--- config.mk ---
export PLATFORM = ihp-sg13g2
export DESIGN_NAME = lfsr_prng_stream
export DESIGN_NICKNAME = d
export VERILOG_FILES = /design/src/rtl/lfsr_pkg.sv /design/src/rtl/lfsr_core.sv /design/src/rtl/lfsr_prng_stream.sv
export SDC_FILE = /design/constraint.sdc
export NUM_CORES = 1
export LEC_CHECK = 0
export BUFFER_PORTS_ARGS = -buffer_cell sg13g2_buf_1
export CAP_MARGIN = 20
export CORE_MARGIN = 20
export CORE_UTILIZATION = 49
export CTS_BUF_LIST = sg13g2_buf_4
export DETAILED_ROUTE_END_ITERATION = 8
export PLACE_DENSITY_LB_ADDON = 0.08
export SETUP_SLACK_MARGIN = 0.1
export SLEW_MARGIN = 10
export SYNTH_ARGS = -nofsm -noshare
export SYNTH_HDL_FRONTEND = slang
export SYNTH_SLANG_ARGS = --single-unit
--- constraint.sdc ---
create_clock -name CLK -period 1.1 [get_ports CLK]
set_clock_uncertainty 0.1 [all_clocks]
set_input_delay 0.22 -clock CLK [delete_from_list [all_inputs] [get_ports CLK]]
set_output_delay 0.22 -clock CLK [all_outputs]
set_load 0.02 [all_outputs]
--- src/rtl/lfsr_pkg.sv ---
// Shared LFSR constants: maximal-length Fibonacci tap masks and the
// operation encoding used by the LFSR core.
package lfsr_pkg;

    // Operation selected by the core on each clock.
    typedef enum logic [1:0] {
        CORE_HOLD    = 2'd0,
        CORE_STEP    = 2'd1,
        CORE_RECOVER = 2'd2,
        CORE_LOAD    = 2'd3
    } core_op_e;

    localparam int unsigned LFSR_MIN_WIDTH = 3;
    localparam int unsigned LFSR_MAX_WIDTH = 64;

    // Maximal-length taps, bit i set => state[i] enters the XOR.
    localparam logic [63:0] TAPS_W3  = 64'h0000_0000_0000_0006;
    localparam logic [63:0] TAPS_W4  = 64'h0000_0000_0000_000C;
    localparam logic [63:0] TAPS_W5  = 64'h0000_0000_0000_0014;
    localparam logic [63:0] TAPS_W6  = 64'h0000_0000_0000_0030;
    localparam logic [63:0] TAPS_W7  = 64'h0000_0000_0000_0060;
    localparam logic [63:0] TAPS_W8  = 64'h0000_0000_0000_00B8;
    localparam logic [63:0] TAPS_W9  = 64'h0000_0000_0000_0110;
    localparam logic [63:0] TAPS_W10 = 64'h0000_0000_0000_0240;
    localparam logic [63:0] TAPS_W11 = 64'h0000_0000_0000_0500;
    localparam logic [63:0] TAPS_W12 = 64'h0000_0000_0000_0829;
    localparam logic [63:0] TAPS_W13 = 64'h0000_0000_0000_100D;
    localparam logic [63:0] TAPS_W14 = 64'h0000_0000_0000_2015;
    localparam logic [63:0] TAPS_W15 = 64'h0000_0000_0000_6000;
    localparam logic [63:0] TAPS_W16 = 64'h0000_0000_0000_D008;
    localparam logic [63:0] TAPS_W17 = 64'h0000_0000_0001_2000;
    localparam logic [63:0] TAPS_W18 = 64'h0000_0000_0002_0400;
    localparam logic [63:0] TAPS_W19 = 64'h0000_0000_0004_0023;
    localparam logic [63:0] TAPS_W20 = 64'h0000_0000_0009_0000;
    localparam logic [63:0] TAPS_W21 = 64'h0000_0000_0014_0000;
    localparam logic [63:0] TAPS_W22 = 64'h0000_0000_0030_0000;
    localparam logic [63:0] TAPS_W23 = 64'h0000_0000_0042_0000;
    localparam logic [63:0] TAPS_W24 = 64'h0000_0000_00E1_0000;
    localparam logic [63:0] TAPS_W25 = 64'h0000_0000_0120_0000;
    localparam logic [63:0] TAPS_W26 = 64'h0000_0000_0200_0023;
    localparam logic [63:0] TAPS_W27 = 64'h0000_0000_0400_0013;
    localparam logic [63:0] TAPS_W28 = 64'h0000_0000_0900_0000;
    localparam logic [63:0] TAPS_W29 = 64'h0000_0000_1400_0000;
    localparam logic [63:0] TAPS_W30 = 64'h0000_0000_2000_0029;
    localparam logic [63:0] TAPS_W31 = 64'h0000_0000_4800_0000;
    localparam logic [63:0] TAPS_W32 = 64'h0000_0000_8020_0003;
    localparam logic [63:0] TAPS_W64 = 64'hD800_0000_0000_0000;

    // Default tap mask for a given register length; zero if no entry exists.
    function automatic logic [63:0] lfsr_taps(input int unsigned width);
        logic [63:0] t;
        t = '0;
        case (width)
            3:       t = TAPS_W3;
            4:       t = TAPS_W4;
            5:       t = TAPS_W5;
            6:       t = TAPS_W6;
            7:       t = TAPS_W7;
            8:       t = TAPS_W8;
            9:       t = TAPS_W9;
            10:      t = TAPS_W10;
            11:      t = TAPS_W11;
            12:      t = TAPS_W12;
            13:      t = TAPS_W13;
            14:      t = TAPS_W14;
            15:      t = TAPS_W15;
            16:      t = TAPS_W16;
            17:      t = TAPS_W17;
            18:      t = TAPS_W18;
            19:      t = TAPS_W19;
            20:      t = TAPS_W20;
            21:      t = TAPS_W21;
            22:      t = TAPS_W22;
            23:      t = TAPS_W23;
            24:      t = TAPS_W24;
            25:      t = TAPS_W25;
            26:      t = TAPS_W26;
            27:      t = TAPS_W27;
            28:      t = TAPS_W28;
            29:      t = TAPS_W29;
            30:      t = TAPS_W30;
            31:      t = TAPS_W31;
            32:      t = TAPS_W32;
            64:      t = TAPS_W64;
            default: t = '0;
        endcase
        return t;
    endfunction

endpackage

--- src/rtl/lfsr_core.sv ---
// Fibonacci LFSR register: feedback XOR, load/step selection and recovery
// from the (illegal) all-zero state.
module lfsr_core
    import lfsr_pkg::*;
#(
    parameter int unsigned      WIDTH = 32,
    parameter logic [WIDTH-1:0] TAPS  = WIDTH'(lfsr_taps(WIDTH)),
    parameter logic [WIDTH-1:0] INIT  = WIDTH'(1)
) (
    input  logic             CLK,
    input  logic             RESET,
    input  logic             step,
    input  logic             load,
    input  logic [WIDTH-1:0] load_val,
    output logic [WIDTH-1:0] state,
    output logic             fb
);

    logic [WIDTH-1:0] state_q;
    logic [WIDTH-1:0] state_d;
    core_op_e         op;

    // Feedback bit: parity of the tapped state bits.
    always_comb begin
        fb = ^(state_q & TAPS);
    end

    // Pick the operation; a load wins, a step from zero becomes a recovery.
    always_comb begin
        if (load) begin
            op = CORE_LOAD;
        end else if (step && (state_q == '0)) begin
            op = CORE_RECOVER;
        end else if (step) begin
            op = CORE_STEP;
        end else begin
            op = CORE_HOLD;
        end
    end

    // Next state; a zero load value is replaced by INIT so the register never locks.
    always_comb begin
        state_d = state_q;
        unique case (op)
            CORE_LOAD:    state_d = (load_val == '0) ? INIT : load_val;
            CORE_RECOVER: state_d = INIT;
            CORE_STEP:    state_d = {state_q[WIDTH-2:0], fb};
            default:      state_d = state_q;
        endcase
    end

    // State register with synchronous reset to INIT.
    always_ff @(posedge CLK) begin
        if (RESET) begin
            state_q <= INIT;
        end else begin
            state_q <= state_d;
        end
    end

    assign state = state_q;

endmodule

--- src/rtl/lfsr_prng_stream.sv ---
// LFSR pseudo-random word stream: packs OUT_BITS feedback bits per word and
// presents them on a valid/ready interface with a sticky zero-lockup flag.
module lfsr_prng_stream
    import lfsr_pkg::*;
#(
    parameter int unsigned      WIDTH    = 32,
    parameter logic [WIDTH-1:0] TAPS     = WIDTH'(lfsr_taps(WIDTH)),
    parameter int unsigned      OUT_BITS = 8,
    parameter logic [WIDTH-1:0] INIT     = WIDTH'(1)
) (
    input  logic                CLK,
    input  logic                RESET,
    input  logic                E,
    input  logic                SEED_LD,
    input  logic [WIDTH-1:0]    SEED,
    output logic [OUT_BITS-1:0] DOUT,
    output logic                DVALID,
    input  logic                DREADY,
    output logic [WIDTH-1:0]    STATE,
    output logic                LOCKUP
);

    localparam int unsigned      CNT_W    = (OUT_BITS > 1) ? $clog2(OUT_BITS) : 1;
    localparam int unsigned      COL_W    = (OUT_BITS > 1) ? OUT_BITS - 1 : 1;
    localparam logic [CNT_W-1:0] CNT_LAST = CNT_W'(OUT_BITS - 1);

    logic [CNT_W-1:0]    cnt_q, cnt_d;
    logic [COL_W-1:0]    col_q, col_d;
    logic [OUT_BITS-1:0] dout_q, dout_d;
    logic                dvalid_q, dvalid_d;
    logic                lockup_q, lockup_d;

    logic [WIDTH-1:0]    core_state;
    logic                core_fb;
    logic [OUT_BITS-1:0] word;
    logic                cnt_last;
    logic                step_en;
    logic                complete;

    lfsr_core #(
        .WIDTH (WIDTH),
        .TAPS  (TAPS),
        .INIT  (INIT)
    ) u_core (
        .CLK      (CLK),
        .RESET    (RESET),
        .step     (step_en),
        .load     (SEED_LD),
        .load_val (SEED),
        .state    (core_state),
        .fb       (core_fb)
    );

    // Step qualification: only the word-completing step stalls behind an unaccepted word.
    // The casts truncate {collector, fb} so OUT_BITS==1 needs no separate path.
    always_comb begin
        cnt_last = (cnt_q == CNT_LAST);
        step_en  = E && !SEED_LD && !(dvalid_q && !DREADY && cnt_last);
        complete = step_en && cnt_last;
        word     = OUT_BITS'({col_q, core_fb});
    end

    // Counter, collector, output word, handshake and lockup next-state.
    always_comb begin
        cnt_d    = cnt_q;
        col_d    = col_q;
        dout_d   = dout_q;
        dvalid_d = dvalid_q;
        lockup_d = lockup_q;
        if (SEED_LD) begin
            cnt_d    = '0;
            col_d    = '0;
            dvalid_d = 1'b0;
            lockup_d = (SEED == '0);
        end else begin
            if (step_en) begin
                if (cnt_last) begin
                    cnt_d  = '0;
                    col_d  = '0;
                    dout_d = word;
                end else begin
                    cnt_d = cnt_q + CNT_W'(1);
                    col_d = COL_W'({col_q, core_fb});
                end
                if (core_state == '0) begin
                    lockup_d = 1'b1;
                end
            end
            if (complete) begin
                dvalid_d = 1'b1;
            end else if (dvalid_q && DREADY) begin
                dvalid_d = 1'b0;
            end
        end
    end

    // Stream registers; reset discards any partial word.
    always_ff @(posedge CLK) begin
        if (RESET) begin
            cnt_q    <= '0;
            col_q    <= '0;
            dout_q   <= '0;
            dvalid_q <= 1'b0;
            lockup_q <= 1'b0;
        end else begin
            cnt_q    <= cnt_d;
            col_q    <= col_d;
            dout_q   <= dout_d;
            dvalid_q <= dvalid_d;
            lockup_q <= lockup_d;
        end
    end

    assign DOUT   = dout_q;
    assign DVALID = dvalid_q;
    assign STATE  = core_state;
    assign LOCKUP = lockup_q;

endmodule
==> run summary, run 1 <==
area grow syn2layout -> 59.1%
Crit. End Element -> register
gr ovfl total -> 0
Worst Path Max Fanout -> 8
Hold Crit Class -> primary input to register
Die Y -> 140 um
dominant cells by area after synthesis -> dfrbpq_1 (52%), a221oi_1 (9.8%), nand2_1 (8.0%), o21ai_1 (5.9%), inv_1 (3.7%)
placed wire-length estimate -> 9.53 mm
Num CTS Buffers -> 9
WP data arrival -> 1.33 ns
Well Taps -> 0
Total GRT Usage -> 8.59%
Crit-path slowest cell -> dfrbpq_1
period utilization -> 123%
PortBufs -> 78
Cell variety after synth -> 26
n_diodes -> 0
Detailed Routing Iterations Pass 1 -> 4
top-area cell type share of the netlist area -> 51.9%
Vias/cell -> 5.57
clock share of power -> 17.8%
initial antenna violation count -> 0
CTS tree -> built
Leak -> 173 nW
Slowest Stage Delay on Critical Path -> 0.20 ns
synth cell count leaders -> nand2_1 (54), dfrbpq_1 (52), a221oi_1 (33), inv_1 (33), o21ai_1 (32)
Fin. Hold Viols -> 0
remaining antenna violation count -> 0
Startpoint Class -> register
Yosys reg bits -> 52
unrepaired setup endpoints after global routing -> true
Die X -> 140 um
slew at the pin closest to its max-slew limit -> 0.300 ns
routability congestion estimate -> 0.570
area leader, netlist -> dfrbpq_1
H-tree Lvls -> 3
Combinational Power Share -> 18.2%
Pwr Density -> 541 nW/um^2
Syn Inst Count -> 300
predominant post-synthesis flop cell -> dfrbpq_1
CTS Hold Bufs -> 0
Avg Inst Size Synth -> 16.4 sq um
CORE AREA -> 9430 sq um
Reg power frac -> 64.0%
Max-Cap Viols -> 0
Clock Sink Count -> 52
Internal Power -> 3.38 mW
Worst Path Required -> 1.08 ns
WHS Path Cells -> 3
Final Cell Area -> 7810 sq um
cells on worst reg2reg path -> 8
min cycle time layout -> 1.35 ns
Boundary Pins -> 79
CTS max path bufs -> 2
Nets -> 572
Net Switching -> 0.837 mW
Ys Warns -> 1
critical path type -> register to register
final wirelength -> 12.9 mm
failing checks -> negative setup slack
clk slew on worst S/H paths -> 0.05 ns
die area -> 19600 sq um
WL/cell -> 24.0 um
slew margin rel. -> 88.0%
Post-route DRC -> 0
DR vias -> 3001
starting density of the core -> 52.0%
CP dominant cell by count -> o21ai_1
critical path depth -> 8
max-fanout violation count -> 0
WP buf/inv -> 4
row count -> 25
first-pass GRT wire length -> 19.0 mm
worst ir drop on vdd -> 5.10 mV
count leader, synth -> nand2_1
CP delay by family, top -> buffers and inverters
sw frac -> 19.8%
sequential-to-total area share from yosys stat -> 51.9%
Post-Syn Area -> 4910 sq um
vias in the first global route -> 3028
largest net degree at the start of global routing -> 9
worst-path cell chain -> nand3_1 -> o21ai_1 -> buf_2 -> buf_8 -> buf_16 -> buf_1 -> o21ai_1 -> a221oi_1
Overall Power -> 4.22 mW
Post-DP Area -> 6520 sq um
outcome -> complete, but fails checks
worst setup margin -> -0.250 ns
pins over their slew limit -> 0
Layout fillers -> 355
Fmax achieved -> 741 MHz
Final setup viols -> 44
share of layout cells above drive strength 1 -> 30.6%
clock latency at the later pin of the worst-skew pair -> 0.23 ns
root buffer cell -> buf_4
initial DRC count -> 219
## area by class of cell
cell class                      count  area [sq um]  share of cell area (%)
Sequential cell                    52          2580                    33.0
Timing Repair Buffer              195          2400                    30.7
Multi-Input combinational cell    192          2110                    27.0
Tie cell                           52           377                    4.83
Inverter                           33           180                    2.30
Clock buffer                        9           131                    1.67
Clock inverter                      6          32.7                   0.418
## power by group through the flow
stage | Combinational, mW | Clock, mW | Sequential, mW
after global placement | 0.508 | 0 | 2.72
after floorplan | 0.222 | 0 | 2.79
final | 0.769 | 0.752 | 2.70
after detailed placement | 0.517 | 0 | 2.72
after global routing | 0.827 | 0.839 | 2.70
after CTS | 0.592 | 0.770 | 2.69
## sequential cells by signal (all words and copies together) (netlist names)
name          cells
DOUT              8
u_core.state     32
DVALID            1
cnt_q             3
col_q             7
LOCKUP            1
## routing by layer
layer | vias up | wire length, um | global-route usage (%)
Metal1 | 1534 | - | -
Metal2 | 1364 | 7190 | 23.0
Metal3 | 101 | 5200 | 12.6
Metal4 | 2 | 524 | 0.0955
Metal5 | - | 6 | 0
## cells by family after synthesis
| logic type | synth area share, % |
|---|---|
| other cells | 0.148 |
| simple gates | 18.4 |
| compound gates | 19.1 |
| buf+inv | 9.21 |
| flops | 51.9 |
| xor+xnor | 1.18 |
## layout by cell type, fill, tap and decap left out, drive strengths merged
cell type,instances
nand2,54
nor4,16
buf,204
nand2b,3
nor3,2
nor2b,4
tiehi,52
nand4,2
nand3b,2
a221oi,33
nand3,9
and2,4
o21ai,32
a21oi,18
or2,3
nor2,4
and4,2
inv,39
xnor2,4
dfrbpq,52
## worst reg2reg max path, stage delays in order, from the launching register on
cell	delay, ns
dfrbpq_1	0.20
nand3_1	0.13
o21ai_1	0.15
buf_2	0.16
buf_8	0.12
buf_16	0.08
buf_1	0.07
o21ai_1	0.06
a221oi_1	0.15
## stage by stage
stage               utilization, %  std cells  hold WS, ns  TNS (ns)  worst slack, ns
floorplan                        -        351        0.178     -1.80          -0.0596
global placement              69.2        511        0.179     -6.05           -0.193
detailed placement            69.2        511        0.185     -8.09           -0.254
CTS                           75.7        534        0.111     -4.38           -0.152
global route                  82.8        539        0.138     -7.58           -0.286
finish                        82.8        539        0.138     -5.54           -0.250
## path summary, 6_finish.rpt
check / from / end / slack (ns)
worst min register to register: DOUT[4] / DOUT[4] / 0.20
worst min-delay path: SEED[16] / u_core.state[16] / 0.14
worst max-delay path: cnt_q[1] / u_core.state[15] / -0.25
worst max register to register: cnt_q[1] / u_core.state[15] / -0.25
## timing repair
action / CTS / global route
setup buffers: 8 / 5
pin swaps: 29 / 41
resized for setup: 56 / 110
endpoints found under the setup margin: 51 / 83
Note: power is estimated with default switching activity, not from simulation.
==> run 2: changes to the inputs <==
--- a/config.mk
+++ b/config.mk
@@ -13,6 +13,7 @@
 export DETAILED_ROUTE_END_ITERATION = 8
 export PLACE_DENSITY_LB_ADDON = 0.08
 export SETUP_SLACK_MARGIN = 0.1
+export SKIP_CTS_REPAIR_TIMING = 1
 export SLEW_MARGIN = 10
 export SYNTH_ARGS = -nofsm -noshare
 export SYNTH_HDL_FRONTEND = slang
==> run summary, run 2 (synthesis gave the netlist of run 1 again) <==
Nets -> 570 (-0.35%)
Vias/cell -> 5.48 (-1.6%)
DR top layer -> Metal5
Sequential cell area -> 2570 sq um (-0.14%)
share of layout cells above drive strength 1 -> 27.4% (-3.2 points)
Leak -> 173 nW (-0.16%)
remaining antenna violation count -> 0 (unchanged)
H-tree Lvls -> 3 (unchanged)
critical path type -> register to register
slew margin rel. -> 87.8% (-0.24 points)
Worst Path Max Fanout -> 8 (unchanged)
Layout fillers -> 390 (+9.9%)
Fmax achieved -> 755 MHz (+1.9%)
starting density of the core -> 52.0% (unchanged)
die area -> 19600 sq um (unchanged)
slew at the pin closest to its max-slew limit -> 0.306 ns (+0.00608 ns)
Boundary Pins -> 79 (unchanged)
wl on Metal2 -> 6.83 mm (-5.0%)
first-pass GRT wire length -> 18.6 mm (-2.3%)
CORE AREA -> 9430 sq um (unchanged)
row count -> 25 (unchanged)
clk slew on worst S/H paths -> 0.05 ns (about the same)
most common cell after layout, fill and taps aside -> buf_1
Metal4 WL -> 640 um (+22%)
Max-Cap Viols -> 0 (unchanged)
n_diodes -> 0 (unchanged)
Pwr Density -> 547 nW/um^2 (+1.1%)
Die X -> 140 um (unchanged)
vias in the first global route -> 2980 (-1.6%)
largest net degree at the start of global routing -> 9 (unchanged)
Fin. Hold Viols -> 0 (unchanged)
PortBufs -> 78 (unchanged)
routability congestion estimate -> 0.570 (unchanged)
Total GRT Usage -> 8.40% (-0.19 points)
placed wire-length estimate -> 9.53 mm (unchanged)
failing checks -> negative setup slack
gr ovfl total -> 0 (unchanged)
worst setup margin -> -0.225 ns (+0.0253 ns)
worst ir drop on vdd -> 5.96 mV (+17%)
initial DRC count -> 158 (-28%)
root buffer cell -> buf_4
initial antenna violation count -> 0 (unchanged)
Die Y -> 140 um (unchanged)
most frequent cells in the layout -> buf_1 (103), tiehi (52), buf_2 (41), inv_1 (39)
period utilization -> 120% (-2.3 points)
multi-input logic area -> 2060 sq um (-2.1%)
WL/cell -> 23.7 um (-0.99%)
Final setup viols -> 43 (-2.3%)
Post-route DRC -> 0 (unchanged)
unrepaired setup endpoints after global routing -> true
Clock Sink Count -> 52 (unchanged)
clock latency at the later pin of the worst-skew pair -> 0.23 ns (about the same)
Detailed Routing Iterations Pass 1 -> 4 (unchanged)
Setup TNS -> -4.87 ns (+0.676 ns)
DR vias -> 2941 (-2.0%)
pins over their slew limit -> 0 (unchanged)
Num CTS Buffers -> 9 (unchanged)
Worst Path Required -> 1.08 ns (about the same)
WP data arrival -> 1.30 ns (-0.03 ns)
Crit. End Element -> register
area grow syn2layout -> 56.0%
final wirelength -> 12.7 mm (-1.4%)
Hold Crit Class -> primary input to register
max reg flops -> 32 (unchanged)
Well Taps -> 0 (unchanged)
CTS max path bufs -> 2 (unchanged)
Startpoint Class -> register
Metal3 wire len -> 5.26 mm (+1.1%)
min cycle time layout -> 1.32 ns (-0.0253 ns)
max-fanout violation count -> 0 (unchanged)
CTS tree -> built
outcome -> complete, but fails checks
Final Hold Slack -> 0.125 ns (-0.0130 ns)
[run 2: layout make-up]
class / instances / share of cell area (%)
Multi-Input combinational cell: 192 / 27.0
Sequential cell: 52 / 33.6
Clock buffer: 9 / 1.71
Inverter: 33 / 2.35
Tie cell: 52 / 4.93
Timing Repair Buffer: 193 / 30.0
Clock inverter: 6 / 0.427
[run 2: power breakdown]
| part | internal, mW | switching [mW] |
|---|---|---|
| Combinational | 0.385 | 0.356 |
| Clock | 0.319 | 0.429 |
| Sequential | 2.66 | 0.0378 |
[run 2: routing by layer]
metal   track usage [%]  vias up
Metal1                -     1525
Metal2             22.0     1313
Metal3             12.7      101
Metal4           0.0955        2
Metal5                0        -
[run 2: worst paths after layout]
| path | cells past startpoint | startpoint | to | slack [ns] |
|---|---|---|---|---|
| hold reg to reg | 2 | DOUT[4] | DOUT[4] | 0.20 |
| setup / recovery | 7 | cnt_q[1] | u_core.state[15] | -0.22 |
| hold / removal | 3 | SEED[16] | u_core.state[16] | 0.13 |
| setup reg to reg | 7 | cnt_q[1] | u_core.state[15] | -0.22 |
[run 2: critical path, cell delays in order, from the launching register on]
cell	delay [ns]
dfrbpq_1	0.19
nand3_1	0.12
o21ai_1	0.15
buf_2	0.15
buf_8	0.11
buf_16	0.08
o21ai_1	0.09
a221oi_1	0.19
[run 2: through the flow]
stage                     instance area [sq um]  setup WS, ns  power [mW]  instances  util (%)
final                                      7660        -0.225        4.19        537      81.2
after global routing                       7660        -0.264        4.33        537      81.2
after detailed placement                   6520        -0.254        3.24        511      69.2
after CTS                                  6690        -0.218        3.97        526      70.9
after global placement                     6520        -0.193        3.23        511      69.2
after floorplan                            5350       -0.0596        3.01        351         -
==> run 3: changes to the inputs <==
--- a/config.mk
+++ b/config.mk
@@ -12,6 +12,7 @@
 export CTS_BUF_LIST = sg13g2_buf_4
 export DETAILED_ROUTE_END_ITERATION = 8
 export PLACE_DENSITY_LB_ADDON = 0.08
+export REMOVE_ABC_BUFFERS = 1
 export SETUP_SLACK_MARGIN = 0.1
 export SKIP_CTS_REPAIR_TIMING = 1
 export SLEW_MARGIN = 10
==> run summary, run 3 (synthesis gave the netlist of run 1 again) <==
Core Util, Final -> 80.4% (-0.73 points)
unrepaired setup endpoints after global routing -> true
initial antenna violation count -> 0 (unchanged)
die area -> 19600 sq um (unchanged)
share of layout cells above drive strength 1 -> 26.9% (-0.49 points)
Fmax achieved -> 801 MHz (+6.2%)
Well Taps -> 0 (unchanged)
WP data arrival -> 1.25 ns (-0.05 ns)
Die X -> 140 um (unchanged)
Startpoint Class -> register
most frequent cells in the layout -> buf_1 (113), tiehi (52), buf_2 (46), dfrbpq_1 (41), nand2_1 (38)
placed wire-length estimate -> 9.21 mm (-3.4%)
H-tree Lvls -> 3 (unchanged)
row count -> 25 (unchanged)
Metal4 WL -> 601 um (-6.1%)
pins over their slew limit -> 0 (unchanged)
Nets -> 578 (+1.4%)
Reg power frac -> 65.4% (+1.0 points)
clock latency at the later pin of the worst-skew pair -> 0.23 ns (about the same)
worst ir drop on vdd -> 5.21 mV (-13%)
n_diodes -> 0 (unchanged)
clock share of power -> 17.3% (-0.6 points)
remaining antenna violation count -> 0 (unchanged)
slew at the pin closest to its max-slew limit -> 0.243 ns (-0.0631 ns)
Max-Cap Viols -> 0 (unchanged)
Crit. End Element -> register
Worst Path Max Fanout -> 8 (unchanged)
Num CTS Buffers -> 9 (unchanged)
slew margin rel. -> 90.3% (+2.5 points)
Worst Path Required -> 1.11 ns (+0.03 ns)
CORE AREA -> 9430 sq um (unchanged)
Hold Crit Class -> primary input to register
Post-DP Area -> 6500 sq um (-0.39%)
worst-path cell chain -> nor4_2 -> and4_1 -> a21oi_2 -> buf_2 -> buf_8 -> nand2_1 -> a221oi_1
CTS max path bufs -> 2 (unchanged)
Setup TNS -> -3.75 ns (+1.12 ns)
Post-route DRC -> 0 (unchanged)
Boundary Pins -> 79 (unchanged)
Clock Sink Count -> 52 (unchanged)
Total GRT Usage -> 7.84% (-0.56 points)
wl on Metal2 -> 6.87 mm (+0.59%)
worst setup margin -> -0.148 ns (+0.0770 ns)
root buffer cell -> buf_4
period utilization -> 113% (-7.0 points)
first-pass GRT wire length -> 17.4 mm (-6.2%)
Final setup viols -> 42 (-2.3%)
outcome -> complete, but fails checks
critical path type -> register to register
Crit-path slowest cell -> and4_1
Net Switching -> 0.784 mW (-4.6%)
Fin. Hold Viols -> 0 (unchanged)
most common cell after layout, fill and taps aside -> buf_1
final wirelength -> 12.1 mm (-5.3%)
gr ovfl total -> 0 (unchanged)
CTS tree -> built
routability congestion estimate -> 0.554 (-2.9%)
largest net degree at the start of global routing -> 9 (unchanged)
Detailed Routing Iterations Pass 1 -> 4 (unchanged)
Combinational Power Share -> 17.3% (-0.4 points)
Layout fillers -> 379 (-2.8%)
area grow syn2layout -> 54.6%
WL/cell -> 22.2 um (-6.4%)
failing checks -> negative setup slack
max-fanout violation count -> 0 (unchanged)
clk slew on worst S/H paths -> 0.05 ns (about the same)
initial DRC count -> 214 (+35%)
DR vias -> 2923 (-0.61%)
Final Cell Area -> 7590 sq um (-0.90%)
starting density of the core -> 52.0% (unchanged)
max reg flops -> 32 (unchanged)
vias in the first global route -> 2822 (-5.3%)
sw frac -> 19.0% (-0.64 points)
Setup WS pre-CTS -> -0.235 ns (+0.0191 ns)
Internal Power -> 3.34 mW (-0.63%)
Vias/cell -> 5.38 (-1.7%)
Metal3 wire len -> 4.59 mm (-13%)
Overall Power -> 4.13 mW (-1.4%)
Die Y -> 140 um (unchanged)
Slowest Stage Delay on Critical Path -> 0.22 ns (+0.03 ns)
PortBufs -> 78 (unchanged)
R2R Setup Slk -> -0.15 ns (+0.08 ns)
min cycle time layout -> 1.25 ns (-0.0770 ns)
Leak -> 177 nW (+2.7%)
Pwr Density -> 544 nW/um^2 (-0.52%)
==> run 3: changes by cell type in the layout (fill, tap and decap cells not counted), moves of 4 or more <==
cell     before  now
buf_2        41   46
a21oi_1      16    9
nand2_2      22   16
buf_1       103  113
buf_8        38   34
nand2_1      32   38
a21oi_2       2    9
==> run 3: cell type report <==
| class | instances | area (sq um) | share of cell area, % |
|---|---|---|---|
| tie cells | 52 | 377 | 4.97 |
| inverters | 33 | 180 | 2.37 |
| clock buffers | 9 | 131 | 1.72 |
| flip-flops and latches | 52 | 2570 | 33.8 |
| clock inverters | 4 | 21.8 | 0.287 |
| repair buffers | 201 | 2220 | 29.2 |
| multi-input cells | 192 | 2090 | 27.6 |
==> run 3: power groups by stage <==
stage / Clock [mW] / Sequential, mW / Combinational [mW]
after global routing: 0.791 / 2.70 / 0.772
final: 0.713 / 2.70 / 0.715
after detailed placement: 0 / 2.71 / 0.516
after floorplan: 0 / 2.78 / 0.179
after global placement: 0 / 2.71 / 0.509
after CTS: 0.738 / 2.68 / 0.518
==> run 3: final timing paths <==
path,start,endpoint,depth (start not counted)
max,u_core.state[31],u_core.state[13],7
min,RESET,u_core.state[23],3
max reg2reg,u_core.state[31],u_core.state[13],7
min reg2reg,DOUT[5],DOUT[5],2
==> run 3: metal layers <==
metal | part of all wire [%] | GRT usage, % | vias up
Metal1 | - | - | 1547
Metal2 | 57 | 21.2 | 1270
Metal3 | 38 | 11.1 | 106
Metal4 | 5.0 | 0.382 | 0
Metal5 | 0 | 0 | -
==> run 3: worst max-delay path, delay by kind of cell (launching register included) <==
| family | cells | cell delay, ns |
|---|---|---|
| AOI/OAI and AO/OA | 2 | 0.17 |
| buffers and inverters | 2 | 0.20 |
| and+or+nand+nor | 3 | 0.45 |
| DFF | 1 | 0.20 |
==> run 3: per-stage QoR <==
stage	cells	hold WS (ns)
5_1_grt	543	0.173
4_1_cts	529	0.171
2_1_floorplan	329	0.166
3_5_place_dp	516	0.185
6_report	543	0.182
3_3_place_gp	516	0.179
